<file path="config.mk">
export PLATFORM = ihp-sg13g2
export DESIGN_NAME = pb_filter_n
export DESIGN_NICKNAME = d
export VERILOG_FILES = /design/src/rtl/pb_filter_pkg.sv /design/src/rtl/pb_filter_ch.sv /design/src/rtl/pb_filter_n.sv
export SDC_FILE = /design/constraint.sdc
export NUM_CORES = 1
export LEC_CHECK = 0
export BUFFER_PORTS_ARGS = -buffer_cell sg13g2_buf_2
export CAP_MARGIN = 20
export CORE_MARGIN = 18
export CORE_UTILIZATION = 60
export CTS_BUF_LIST = sg13g2_buf_2
export DETAILED_ROUTE_END_ITERATION = 8
export GPL_TIMING_DRIVEN = 0
export PLACE_DENSITY_LB_ADDON = 0.08
export SYNTH_ARGS = -nofsm -noshare
export SYNTH_HDL_FRONTEND = slang
export SYNTH_SLANG_ARGS = --single-unit
</file>
<file path="constraint.sdc">
create_clock -name clkin_50 -period 2.48 [get_ports clkin_50]
set_clock_uncertainty 0.05 [all_clocks]
set_input_delay 0 -clock clkin_50 [delete_from_list [all_inputs] [get_ports clkin_50]]
set_output_delay 0 -clock clkin_50 [all_outputs]
set_load 0.1 [all_outputs]
</file>
<file path="src/rtl/pb_filter_pkg.sv">
// pb_filter_pkg: shared constants and per-channel state bundle
// for the push-button conditioning block.
package pb_filter_pkg;

  localparam int PB_STABLE_CYC_DEF = 500000;
  localparam int PB_HOLD_CYC_DEF   = 50000000;

  // Fields are wide enough for any legal parameter set; each
  // channel only ever loads the low bits it needs, so the upper
  // flops are constant zero and drop out in synthesis.
  localparam int PB_CNT_W  = 32;
  localparam int PB_HCNT_W = 32;

  typedef struct packed {
    logic                 fltrd;
    logic [PB_CNT_W-1:0]  cnt;
    logic [PB_HCNT_W-1:0] hcnt;
  } pb_ch_state_t;

endpackage

</file>
<file path="src/rtl/pb_filter_ch.sv">
// pb_filter_ch: one button channel - synchroniser, debounce
// window, press/release pulses and long-press hold flag.
module pb_filter_ch
  import pb_filter_pkg::*;
#(
  parameter int SYNC_STAGES = 2,
  parameter int STABLE_CYC  = PB_STABLE_CYC_DEF,
  parameter int HOLD_CYC    = PB_HOLD_CYC_DEF
) (
  input  logic i_clk,
  input  logic i_rst_n,
  input  logic i_pb_n,
  input  logic inhibit_press,
  output logic want_press,
  output logic o_fltrd,
  output logic o_press_p,
  output logic o_release_p,
  output logic o_hold
);

  localparam int CW = $clog2(STABLE_CYC);
  localparam int HW = (HOLD_CYC > 0) ? $clog2(HOLD_CYC + 1) : 1;
  localparam logic [PB_CNT_W-1:0] CNT_TOP =
    PB_CNT_W'(STABLE_CYC - 1);
  localparam logic [PB_HCNT_W-1:0] HCNT_TOP =
    PB_HCNT_W'(HOLD_CYC);
  localparam logic HOLD_EN = (HOLD_CYC > 0);

  logic [SYNC_STAGES-1:0] r_sync;
  pb_ch_state_t           r_st;
  pb_ch_state_t           w_nxt;
  logic                   r_press_p;
  logic                   r_release_p;
  logic                   r_hold;

  logic          w_s;
  logic          w_differ;
  logic          w_at_top;
  logic          w_toggle;
  logic          w_hold_nxt;
  logic [CW-1:0] w_cnt_inc;
  logic [HW-1:0] w_hcnt_inc;

  assign w_s       = r_sync[SYNC_STAGES-1];
  assign w_differ  = (w_s != r_st.fltrd);
  assign w_at_top  = (r_st.cnt == CNT_TOP);
  assign w_cnt_inc = r_st.cnt[CW-1:0] + CW'(1);
  assign w_hcnt_inc = r_st.hcnt[HW-1:0] + HW'(1);

  // A press candidate is reported even when inhibited so the top
  // level can resolve priority between simultaneous presses.
  assign want_press = w_differ & r_st.fltrd & w_at_top;
  assign w_toggle   = w_differ & w_at_top &
                      ~(r_st.fltrd & inhibit_press);

  // Shift the raw active-low pin through the synchroniser chain.
  always_ff @(posedge i_clk or negedge i_rst_n) begin
    if (!i_rst_n) begin
      r_sync <= '1;
    end else begin
      r_sync <= {r_sync[SYNC_STAGES-2:0], i_pb_n};
    end
  end

  // Next-state for debounce window, filtered level and hold age.
  always_comb begin
    w_nxt = r_st;
    if (!w_differ) begin
      w_nxt.cnt = '0;
    end else if (!w_at_top) begin
      w_nxt.cnt = PB_CNT_W'(w_cnt_inc);
    end else if (w_toggle) begin
      w_nxt.fltrd = ~r_st.fltrd;
      w_nxt.cnt   = '0;
    end
    if (r_st.fltrd) begin
      w_nxt.hcnt = '0;
    end else if (r_st.hcnt != HCNT_TOP) begin
      w_nxt.hcnt = PB_HCNT_W'(w_hcnt_inc);
    end
    w_hold_nxt = HOLD_EN & ~w_nxt.fltrd &
                 (r_st.hcnt == HCNT_TOP);
  end

  // Register channel state and the pulse/hold outputs.
  always_ff @(posedge i_clk or negedge i_rst_n) begin
    if (!i_rst_n) begin
      r_st.fltrd  <= 1'b1;
      r_st.cnt    <= '0;
      r_st.hcnt   <= '0;
      r_press_p   <= 1'b0;
      r_release_p <= 1'b0;
      r_hold      <= 1'b0;
    end else begin
      r_st        <= w_nxt;
      r_press_p   <= w_toggle & r_st.fltrd;
      r_release_p <= w_toggle & ~r_st.fltrd;
      r_hold      <= w_hold_nxt;
    end
  end

  assign o_fltrd     = r_st.fltrd;
  assign o_press_p   = r_press_p;
  assign o_release_p = r_release_p;
  assign o_hold      = r_hold;

endmodule

</file>
<file path="src/rtl/pb_filter_n.sv">
// pb_filter_n: N-channel push-button conditioner with optional
// cross-talk lockout (one accepted press at a time).
module pb_filter_n
  import pb_filter_pkg::*;
#(
  parameter int N_CH        = 4,
  parameter int SYNC_STAGES = 2,
  parameter int STABLE_CYC  = PB_STABLE_CYC_DEF,
  parameter int HOLD_CYC    = PB_HOLD_CYC_DEF,
  parameter int LOCKOUT     = 1
) (
  input  logic            clkin_50,
  input  logic            rst_n,
  input  logic [N_CH-1:0] pb_n,
  output logic [N_CH-1:0] pb_n_fltrd,
  output logic [N_CH-1:0] press_p,
  output logic [N_CH-1:0] release_p,
  output logic [N_CH-1:0] hold
);

  logic [N_CH-1:0] w_want;
  logic [N_CH-1:0] w_inhibit;

  // Block a press while another button is down or a lower index
  // wants to press in the same cycle.
  always_comb begin
    w_inhibit = '0;
    if (LOCKOUT != 0) begin
      for (int i = 0; i < N_CH; i++) begin
        for (int j = 0; j < N_CH; j++) begin
          if ((j != i) && !pb_n_fltrd[j]) w_inhibit[i] = 1'b1;
          if ((j < i) && w_want[j])        w_inhibit[i] = 1'b1;
        end
      end
    end
  end

  for (genvar g = 0; g < N_CH; g++) begin : g_ch
    pb_filter_ch #(
      .SYNC_STAGES (SYNC_STAGES),
      .STABLE_CYC  (STABLE_CYC),
      .HOLD_CYC    (HOLD_CYC)
    ) u_ch (
      .i_clk         (clkin_50),
      .i_rst_n       (rst_n),
      .i_pb_n        (pb_n[g]),
      .inhibit_press (w_inhibit[g]),
      .want_press    (w_want[g]),
      .o_fltrd       (pb_n_fltrd[g]),
      .o_press_p     (press_p[g]),
      .o_release_p   (release_p[g]),
      .o_hold        (hold[g])
    );
  end

endmodule

</file>
==> results of run 1 <==
[critical path: cells and delay by family (launching register included)]
family   cells  cell delay (ns)
buf+inv      8             1.21
flops        1             0.18
[power by group]
part	switching, uW	internal, uW	total [uW]
Sequential	11.0	4440	4450
Clock	783	485	1270
Combinational	75.9	36.7	113
[metrics by stage]
| stage | instances | setup TNS, ns | hold slack [ns] |
|---|---|---|---|
| 3_3_place_gp | 1064 | -47.74 | 0.0591 |
| 2_1_floorplan | 1043 | 0 | 0.000838 |
| 6_report | 1212 | 0 | 0.123 |
| 5_1_grt | 1212 | 0 | 0.120 |
| 3_5_place_dp | 1119 | 0 | 0.0608 |
| 4_1_cts | 1212 | 0 | 0.141 |
[repair_timing]
item,4_1_cts,5_1_grt
hold endpoints to repair,4,0
hold buffers,8,0
resized for setup,0,0
[metal layers]
metal	track usage, %	wire length (um)	vias to the layer above
Metal4	0	301	0
Metal2	20.7	14900	3151
Metal1	-	-	3917
Metal5	0	0	-
Metal3	12.4	11300	73
[layout make-up]
class | instances | share of cell area, %
sequential | 204 | 50.6
clock inverter | 28 | 0.791
inverter | 42 | 1.16
multi-input combinational | 720 | 37.6
buffer | 77 | 3.55
timing repair buffer | 84 | 3.65
clock buffer | 57 | 2.62
[sequential cells by signal (all words and copies together), names as in the netlist]
register and cells:
g_ch.u_ch.r_sync 8, g_ch.u_ch.o_fltrd 4, g_ch.u_ch.o_release_p 4, g_ch.u_ch.r_st 180
g_ch.u_ch.o_hold 4, g_ch.u_ch.o_press_p 4
[cells in the final DEF (no fill, tap or decap), drive strengths merged]
master,count
a21oi,18
nand2,67
a21o,11
nand4,44
nor2b,9
and3,9
or2,5
and4,28
nand3b,4
dfrbpq,204
o21ai,22
xor2,76
and2,25
a22oi,2
buf,210
nor3,30
nor4,31
dlygate4sd3,8
xnor2,81
nor2,190
nand2b,5
nand3,56
or3,2
or4,5
inv,70
[logic make-up (layout without fill, tap and decap cells)]
kind of cell | Yosys count | after routing | share of synthesized area, %
simple gates | 510 | 510 | 25.2
flops | 204 | 204 | 54.5
xor+xnor | 157 | 157 | 12.4
buf+inv | 119 | 288 | 5.06
compound gates | 53 | 53 | 2.87
[synth_stat cells (2+ instances only)]
cell / instances
dfrbpq_1: 204
nor2_1: 186
xnor2_1: 81
xor2_1: 76
nand2_1: 66
nand3_1: 56
buf_1: 54
nand4_1: 44
inv_1: 42
and4_1: 28
nor3_1: 28
nor4_1: 26
and2_1: 25
o21ai_1: 22
a21oi_1: 18
buf_2: 13
a21o_1: 10
and3_1: 9
nor2b_1: 9
buf_4: 5
buf_8: 5
nand2b_1: 5
nor4_2: 5
or2_1: 5
or4_1: 5
nand3b_1: 4
nor2_2: 4
a22oi_1: 2
nor3_2: 2
or3_1: 2
[worst paths after layout]
path,start,to,depth (start not counted),slack (ns)
setup / recovery,g_ch[3].u_ch.o_fltrd$_DFF_PN1_,pb_n_fltrd[3],8,0.63
hold / removal,rst_n,g_ch[2].u_ch.r_st[37]$_DFFE_PN0P_,3,0.12
max in group asynchronous,rst_n,g_ch[0].u_ch.o_release_p$_DFF_PN0_,6,1.56
min in group clkin_50,g_ch[0].u_ch.r_sync[0]$_DFF_PN1_,g_ch[0].u_ch.r_sync[1]$_DFF_PN1_,0,0.15
hold reg to reg,g_ch[0].u_ch.r_sync[0]$_DFF_PN1_,g_ch[0].u_ch.r_sync[1]$_DFF_PN1_,0,0.15
setup reg to reg,g_ch[2].u_ch.r_st[0]$_DFFE_PN0P_,g_ch[2].u_ch.r_st[23]$_DFFE_PN0P_,10,0.78
==> results.sh, run 1 <==
export IMPL_status="complete, no violations"
export IMPL_p_leak_uw=0.741
export IMPL_finalHoldViolations=0
export IMPL_max_vdd_ir_drop_uv=5330
export IMPL_dpl_hpwl_um=19100
export IMPL_finalCritPeriodShare_pct=74.5
export IMPL_drive_gt1_share_pct=9.57
export IMPL_numPortBuffers=21
export IMPL_io_pin_count=22
export IMPL_yosysWarnings=1
export IMPL_n_tap_cell=0
export IMPL_std_cell_rows=46
export IMPL_numCtsBuffers=57
export IMPL_crit_chain="buf_1, inv_1, buf_1, buf_1, buf_1, buf_1, buf_1, buf_2"
export IMPL_avgSynthCellArea_um2=17.6
export IMPL_ys_types=32
export IMPL_diodes=0
export IMPL_post_place_ws_ns=0.808
export IMPL_wl_per_cell_um=21.8
export IMPL_nFillCells=1498
export IMPL_relSlewSlack_pct=85.6
export IMPL_syn_inst=1043
export IMPL_overflow=0
export IMPL_vias=7141
export IMPL_cp_required_ns=2.43
export IMPL_htree_levels=3
export IMPL_setup_viol=0
export IMPL_die_h_um=211
export IMPL_start_util_pct=60.6
export IMPL_drc=0
export IMPL_wirelength_um=26500
export IMPL_cts_buffer_depth=3
export IMPL_critPathLaunchType="flip-flop"
export IMPL_maxCapViolations=0
export IMPL_synth_area_top_cells="dfrbpq_1 (54%), nor2_1 (7.4%), xnor2_1 (6.4%), xor2_1 (6.0%), nand3_1 (2.8%)"
export IMPL_design_area_mm2=0.0197
export IMPL_postRouteAntennaNets=0
export IMPL_layout_setup_ws_ns=0.633
export IMPL_rsz0062_at_grt="no"
export IMPL_syn_to_final_growth_pct=7.60
export IMPL_antenna_found_initial=0
export IMPL_synthesis_area_mm2=0.0183
export IMPL_post_route_util_pct=65.2
export IMPL_clock_tree_root_cell="buf_2"
export IMPL_ys_seq_elements=204
export IMPL_placed_area_mm2=0.0189
export IMPL_cp_data_arrival_time_ns=1.80
export IMPL_cp_slowest_cell="buf_2"
export IMPL_firstDrtPassIters=4
export IMPL_ys_flop_type="dfrbpq_1"
export IMPL_regArea_mm2=0.00999
export IMPL_die_x_um=211
export IMPL_drv_fanout=0
export IMPL_syn_num_nets=1049
export IMPL_path_max_fanout=8
export IMPL_viasPerCell=5.89
export IMPL_grt_pass1_vias=7518
export IMPL_yosysSeqAreaShare_pct=54.5
export IMPL_powerDensity_mw_per_mm2=295
export IMPL_multi_input_area_mm2=0.00742
export IMPL_cts_setup_buffers=0
export IMPL_clk_pin_slew_ns=0.06
export IMPL_p_total_uw=5830
export IMPL_clock_sinks=204
export IMPL_maxSlewViolCount=0
export IMPL_clock_latency_ns=0.42
export IMPL_hold_class="in2async"
export IMPL_gp_congestion=0.456
export IMPL_grtUsageTotal_pct=8.06
export IMPL_cp_common_cell="buf_1"
export IMPL_coreArea_mm2=0.0303
export IMPL_cts_tree="built"
export IMPL_fp_dieArea_mm2=0.0445
export IMPL_grt_max_degree=9
export IMPL_end_kind="primary output"
export IMPL_fmax_mhz=541
export IMPL_grt_pass1_wl_um=44500
export IMPL_layout_nets=1192
export IMPL_synth_top_area_share_pct=54.5
export IMPL_tightestPinTransition_ns=0.361
export IMPL_crit_path_max_incr_delay_ns=0.21
export IMPL_drtIter0Drc=292
export IMPL_fin_crit_ns=1.85
export IMPL_yosysTopAreaCell="dfrbpq_1"
export IMPL_crit_type="reg2out"
Note: power is estimated with default switching activity, not from simulation.
==> inputs of run 2 (changes only) <==
--- a/config.mk
+++ b/config.mk
@@ -8,7 +8,7 @@
 export BUFFER_PORTS_ARGS = -buffer_cell sg13g2_buf_2
 export CAP_MARGIN = 20
 export CORE_MARGIN = 18
-export CORE_UTILIZATION = 60
+export CORE_UTILIZATION = 57
 export CTS_BUF_LIST = sg13g2_buf_2
 export DETAILED_ROUTE_END_ITERATION = 8
 export GPL_TIMING_DRIVEN = 0
==> constraint.sdc (replaced) <==
create_clock -name clkin_50 -period 1.6 [get_ports clkin_50]
set_clock_uncertainty 0.05 [all_clocks]
set_input_delay 0 -clock clkin_50 [delete_from_list [all_inputs] [get_ports clkin_50]]
set_output_delay 0 -clock clkin_50 [all_outputs]
set_load 0.1 [all_outputs]
==> run 2 against run 1 <==
Via count is 1.2% higher. Register-to-register slack worse by 0.68 ns. Largest cell class unchanged. Largest power group unchanged. Global-route usage is 0.16 points lower. Count of clock-buffer cells in the layout stayed put. Critical path depth is 1 higher. Wire length is 3.1% higher.
==> results.sh, run 2 (synthesis gave the netlist of run 1 again) <==
export IMPL_status="complete, no violations"
export IMPL_holdPathStages=0
export IMPL_finalCritPeriodShare_pct=93.8
export IMPL_vias=7229
export IMPL_reg_top3="g_ch.u_ch.r_st (180), g_ch.u_ch.r_sync (8)"
export IMPL_grt_max_degree=9
export IMPL_coreArea_mm2=0.0318
export IMPL_final_cell_mix="dfrbpq_1 (200), nor2_1 (186), buf_1 (114)"
export IMPL_std_cell_rows=47
export IMPL_syn_to_final_growth_pct=9.69
export IMPL_crit_chain="and4_1, buf_1, and4_1, buf_2, and2_1, buf_1, nand4_1, xor2_1, nor2_1"
export IMPL_final_common_cell="dfrbpq_1"
export IMPL_postRouteAntennaNets=0
export IMPL_crit_type="reg2reg"
export IMPL_hold_path_end="g_ch[2].u_ch.r_sync[1]$_DFF_PN1_"
export IMPL_grt_pass1_vias=7560
export IMPL_setup_viol=0
export IMPL_placed_area_mm2=0.0189
export IMPL_p_seq_share_pct=76.1
export IMPL_numPortBuffers=21
export IMPL_drtIter0Drc=268
export IMPL_crit_path_max_incr_delay_ns=0.25
export IMPL_grtUsageTotal_pct=7.90
export IMPL_start_util_pct=57.7
export IMPL_design_area_mm2=0.0201
export IMPL_powerDensity_mw_per_mm2=450
export IMPL_max_vdd_ir_drop_uv=3810
export IMPL_regMostFlops="g_ch.u_ch.r_st"
export IMPL_path_max_fanout=5
export IMPL_htree_levels=3
export IMPL_layout_nets=1214
export IMPL_hold_class="reg2reg"
export IMPL_die_h_um=215
export IMPL_internal_power_uw=7690
export IMPL_wl_per_cell_um=22.1
export IMPL_r2r_start="g_ch[1].u_ch.r_st[1]$_DFFE_PN0P_"
export IMPL_critPathLaunchType="flip-flop"
export IMPL_overflow=0
export IMPL_drive_gt1_share_pct=11.8
export IMPL_p_switching_uw=1370
export IMPL_post_route_util_pct=63.3
export IMPL_critPathTopFamily="simple AND/OR/NAND/NOR gates"
export IMPL_gp_congestion=0.460
export IMPL_wirelength_um=27300
export IMPL_clock_latency_ns=0.44
export IMPL_grt_pass1_wl_um=44900
export IMPL_io_pin_count=22
export IMPL_fmax_mhz=667
export IMPL_firstDrtPassIters=4
export IMPL_regArea_mm2=0.0100
export IMPL_drv_fanout=0
export IMPL_rr_worst_depth=9
export IMPL_fin_crit_ns=1.50
export IMPL_tightestPinTransition_ns=0.343
export IMPL_maxCapViolations=0
export IMPL_rr_endpoint="g_ch[1].u_ch.r_st[11]$_DFFE_PN0P_"
export IMPL_path_buf_inv=3
export IMPL_combPwrFrac_pct=1.9
export IMPL_maxSlewViolCount=0
export IMPL_end_kind="flip-flop"
export IMPL_cts_tree="built"
export IMPL_clkPwrFrac_pct=22.0
export IMPL_clock_tree_root_cell="buf_2"
export IMPL_largest_reg_flops=180
export IMPL_drc=0
export IMPL_fp_dieArea_mm2=0.0464
export IMPL_clk_pin_slew_ns=0.06
export IMPL_dpl_hpwl_um=19300
export IMPL_viasPerCell=5.85
export IMPL_cp_data_arrival_time_ns=1.75
export IMPL_diodes=0
export IMPL_hp_start="g_ch[2].u_ch.r_sync[0]$_DFF_PN1_"
export IMPL_switching_share_pct=15.1
export IMPL_cp_slowest_cell="dfrbpq_1"
export IMPL_rrSetupSlack_ns=0.1
export IMPL_fin_hold_ws_ns=0.147
export IMPL_cp_required_ns=1.85
export IMPL_numCtsBuffers=56
export IMPL_nFillCells=1643
export IMPL_n_tap_cell=0
export IMPL_p_leak_uw=0.807
export IMPL_clock_sinks=204
export IMPL_multi_input_area_mm2=0.00747
export IMPL_antenna_found_initial=0
export IMPL_die_x_um=215
export IMPL_relSlewSlack_pct=86.3
export IMPL_cts_buffer_depth=3
export IMPL_finalHoldViolations=0
## run 2: changes by cell type in the layout (fill, tap and decap cells not counted), sizes merged
cell	previous run	this run
dlygate4sd3	8	9
buf	210	232
## run 2: layer usage
metal	up-vias	GRT usage (%)	wire length, um
Metal3	52	12.5	11600
Metal2	3206	19.9	15500
Metal4	0	0	242
Metal5	-	0	0
Metal1	3971	-	-
## run 2: worst max path at each step
stage,startpoint,end,slack (ns),cells past startpoint
2_1_floorplan,g_ch[3].u_ch.r_st[0]$_DFFE_PN0P_,g_ch[3].u_ch.r_st[22]$_DFFE_PN0P_,0.17,10
3_3_place_gp,rst_n,g_ch[3].u_ch.r_st[21]$_DFFE_PN0P_,-1.22,1
3_5_place_dp,g_ch[2].u_ch.r_st[0]$_DFFE_PN0P_,g_ch[2].u_ch.r_st[23]$_DFFE_PN0P_,-0.05,10
4_1_cts,g_ch[0].u_ch.r_st[41]$_DFFE_PN0P_,g_ch[1].u_ch.r_st[48]$_DFFE_PN0P_,0.008,7
5_1_grt,g_ch[0].u_ch.r_st[41]$_DFFE_PN0P_,g_ch[2].u_ch.r_st[49]$_DFFE_PN0P_,-0.002,7
6_report,g_ch[1].u_ch.r_st[1]$_DFFE_PN0P_,g_ch[1].u_ch.r_st[11]$_DFFE_PN0P_,0.1,9
## run 2: worst reg2reg max path, delay by kind of cell, from the launching register on
family,cells,stage delay [ns]
flip-flops,1,0.25
AND/OR/NAND/NOR,5,0.64
buffers and inverters,3,0.32
XOR/XNOR,1,0.12
## run 2: cell type report
class	count	share of cell area [%]
Sequential cell	204	49.7
Multi-Input combinational cell	720	37.1
Timing Repair Buffer	111	5.20
Buffer	73	3.49
Clock buffer	57	2.57
Inverter	42	1.15
Clock inverter	28	0.784
## run 2: through the flow
stage               power (uW)  std cells  TNS (ns)  worst slack, ns
detailed placement        7170       1118    -0.107          -0.0464
floorplan                 7060       1043         0            0.165
global route              9320       1235  -0.00236         -0.00236
global placement          7180       1064   -232.74            -1.22
finish                    9060       1235         0           0.0996
CTS                       9080       1212         0          0.00809
## run 2: power groups by stage
stage                     Sequential (uW)  Clock [uW]  Combinational (uW)
final                                6890        1990                 176
after global routing                 6880        2250                 196
after CTS                            6890        2010                 179
after detailed placement             7010           0                 165
after global placement               7050           0                 136
after floorplan                      7010           0                55.4
## run 2: timing repair
action                     CTS  global route
setup endpoints to repair   10            54
hold buffers                 9             0
pin swaps                    2            23
gates resized for setup     15            23
setup buffers                2            25
hold endpoints to repair     6             0
==> inputs of run 3 (changes only) <==
--- a/config.mk
+++ b/config.mk
@@ -12,7 +12,7 @@
 export CTS_BUF_LIST = sg13g2_buf_2
 export DETAILED_ROUTE_END_ITERATION = 8
 export GPL_TIMING_DRIVEN = 0
-export PLACE_DENSITY_LB_ADDON = 0.08
+export PLACE_DENSITY = 0.8
 export SYNTH_ARGS = -nofsm -noshare
 export SYNTH_HDL_FRONTEND = slang
 export SYNTH_SLANG_ARGS = --single-unit
==> run 3 against run 2 <==
Utilization hardly changed. Combinational power hardly changed. Sequential cell count stayed put. Hold slack worse by 0.0017 ns. Sequential power hardly changed. Worst setup slack worse by 0.075 ns. Largest cell class unchanged. Largest power group unchanged.
==> results.sh, run 3 (synthesis gave the netlist of run 1 again) <==
export IMPL_final_cell_mix="dfrbpq_1 (201), nor2_1 (185), buf_1 (113)"
export IMPL_finalCritPeriodShare_pct=98.4
export IMPL_syn_to_final_growth_pct=9.71
export IMPL_hold_class="reg2reg"
export IMPL_multi_input_area_mm2=0.00748
export IMPL_p_leak_uw=0.825
export IMPL_r2r_start="g_ch[2].u_ch.r_st[32]$_DFFE_PN0P_"
export IMPL_critPathLaunchType="flip-flop"
export IMPL_rr_worst_depth=9
export IMPL_clkPwrFrac_pct=21.5
export IMPL_layout_setup_ws_ns=0.0249
export IMPL_vias=7371
export IMPL_rr_endpoint="g_ch[2].u_ch.r_st[50]$_DFFE_PN0P_"
export IMPL_setup_viol=0
export IMPL_grt_max_degree=9
export IMPL_p_switching_uw=1330
export IMPL_gp_congestion=0.463
export IMPL_powerDensity_mw_per_mm2=448
export IMPL_grt_pass1_vias=7449
export IMPL_rrSetupSlack_ns=0.02
export IMPL_start_util_pct=57.7
export IMPL_diodes=0
export IMPL_maxSlewViolCount=0
export IMPL_fmax_mhz=635
export IMPL_crit_type="reg2reg"
export IMPL_firstDrtPassIters=4
export IMPL_wl_per_cell_um=22.1
export IMPL_clock_tree_root_cell="buf_2"
export IMPL_antenna_found_initial=0
export IMPL_status="complete, no violations"
export IMPL_nFillCells=1551
export IMPL_regMostFlops="g_ch.u_ch.r_st"
export IMPL_p_seq_share_pct=76.5
export IMPL_holdPathStages=0
export IMPL_cts_buffer_depth=3
export IMPL_grt_pass1_wl_um=44600
export IMPL_final_common_cell="dfrbpq_1"
export IMPL_std_cell_rows=47
export IMPL_regArea_mm2=0.0100
export IMPL_hp_start="g_ch[1].u_ch.r_sync[0]$_DFF_PN1_"
export IMPL_postRouteAntennaNets=0
export IMPL_hold_path_end="g_ch[1].u_ch.r_sync[1]$_DFF_PN1_"
export IMPL_fin_hold_ws_ns=0.146
export IMPL_fin_setup_tns_ns=0
export IMPL_finalHoldViolations=0
export IMPL_cp_data_arrival_time_ns=1.81
export IMPL_combPwrFrac_pct=1.9
export IMPL_dp_cells=1119
export IMPL_fin_crit_ns=1.58
export IMPL_switching_share_pct=14.7
export IMPL_instances_no_fill=1231
export IMPL_drtIter0Drc=238
export IMPL_end_kind="flip-flop"
export IMPL_reg_top3="g_ch.u_ch.r_st (180), g_ch.u_ch.r_sync (8)"
export IMPL_numPortBuffers=21
export IMPL_wirelength_um=27200
export IMPL_dpl_hpwl_um=19700
export IMPL_n_tap_cell=0
export IMPL_max_vdd_ir_drop_uv=4760
export IMPL_die_h_um=215
export IMPL_p_total_uw=9010
export IMPL_largest_reg_flops=180
export IMPL_path_max_fanout=6
export IMPL_numCtsBuffers=55
export IMPL_fp_dieArea_mm2=0.0464
export IMPL_die_x_um=215
export IMPL_overflow=0
export IMPL_drv_fanout=0
export IMPL_cp_required_ns=1.84
export IMPL_io_pin_count=22
export IMPL_rsz0062_at_grt="yes"
export IMPL_relSlewSlack_pct=84.2
export IMPL_clock_sinks=204
export IMPL_coreArea_mm2=0.0318
export IMPL_layout_nets=1213
export IMPL_clock_latency_ns=0.43
export IMPL_tightestPinTransition_ns=0.397
export IMPL_drc=0
export IMPL_drive_gt1_share_pct=11.9
export IMPL_viasPerCell=5.99
export IMPL_internal_power_uw=7680
export IMPL_htree_levels=3
export IMPL_post_place_ws_ns=-0.110
export IMPL_cts_tree="built"
export IMPL_clk_pin_slew_ns=0.06
export IMPL_grtUsageTotal_pct=7.83
export IMPL_maxCapViolations=0
run 3: cell types whose count changed in the layout (fill, tap and decap cells not counted), sizes merged:
cell and delta:
inv -4
run 3: critical path, stage by stage (launching register included):
cell and delay, ns:
dfrbpq_1 0.19, buf_2 0.10, and4_1 0.16, and2_1 0.10
buf_2 0.09, nand3_1 0.10, buf_2 0.13, or4_1 0.22
a22oi_1 0.21, nor2_1 0.09
run 3: worst max path at each step:
stage,slack (ns),depth (start not counted),endpoint,startpoint
2_1_floorplan,0.17,10,g_ch[3].u_ch.r_st[22]$_DFFE_PN0P_,g_ch[3].u_ch.r_st[0]$_DFFE_PN0P_
3_3_place_gp,-1.15,1,g_ch[0].u_ch.r_st[41]$_DFFE_PN0P_,rst_n
3_5_place_dp,-0.11,9,g_ch[2].u_ch.r_st[35]$_DFFE_PN0P_,g_ch[2].u_ch.o_fltrd$_DFF_PN1_
4_1_cts,0.003,10,g_ch[3].u_ch.r_st[25]$_DFFE_PN0P_,g_ch[3].u_ch.r_st[0]$_DFFE_PN0P_
5_1_grt,-0.06,9,g_ch[2].u_ch.r_st[48]$_DFFE_PN0P_,g_ch[2].u_ch.r_st[32]$_DFFE_PN0P_
6_report,0.02,9,g_ch[2].u_ch.r_st[50]$_DFFE_PN0P_,g_ch[2].u_ch.r_st[32]$_DFFE_PN0P_
run 3: final cells by class:
class | count | share of cell area (%)
Multi-Input combinational cell | 720 | 37.1
Sequential cell | 204 | 49.7
Clock buffer | 57 | 2.57
Timing Repair Buffer | 110 | 5.30
Inverter | 42 | 1.14
Clock inverter | 24 | 0.667
Buffer | 74 | 3.50
run 3: what timing repair did:
action	4_1_cts	5_1_grt
hold buffers	8	1
setup buffers	1	24
gates resized for setup	20	26
pin swaps	1	19
endpoints found under the hold margin	4	1
endpoints found under the setup margin	18	47
run 3: routing by layer:
layer / track usage [%] / wire length (um) / vias up
Metal1: - / - / 3962
Metal2: 20.2 / 15600 / 3313
Metal5: 0 / 4 / -
Metal4: 0 / 451 / 2
Metal3: 12.0 / 11100 / 94
run 3: through the flow:
stage | cell area, um^2 | util (%)
global placement | 18500 | 58.3
floorplan | 18300 | -
CTS | 19800 | 62.2
detailed placement | 18900 | 59.5
global route | 20100 | 63.3
finish | 20100 | 63.3
run 3: power by group through the flow:
stage / logic [uW] / clock network (uW) / registers (uW)
after global routing: 194 / 2190 / 6880
final: 176 / 1940 / 6890
after detailed placement: 163 / 0 / 7010
after floorplan: 55.4 / 0 / 7010
after CTS: 176 / 1960 / 6890
after global placement: 134 / 0 / 7040
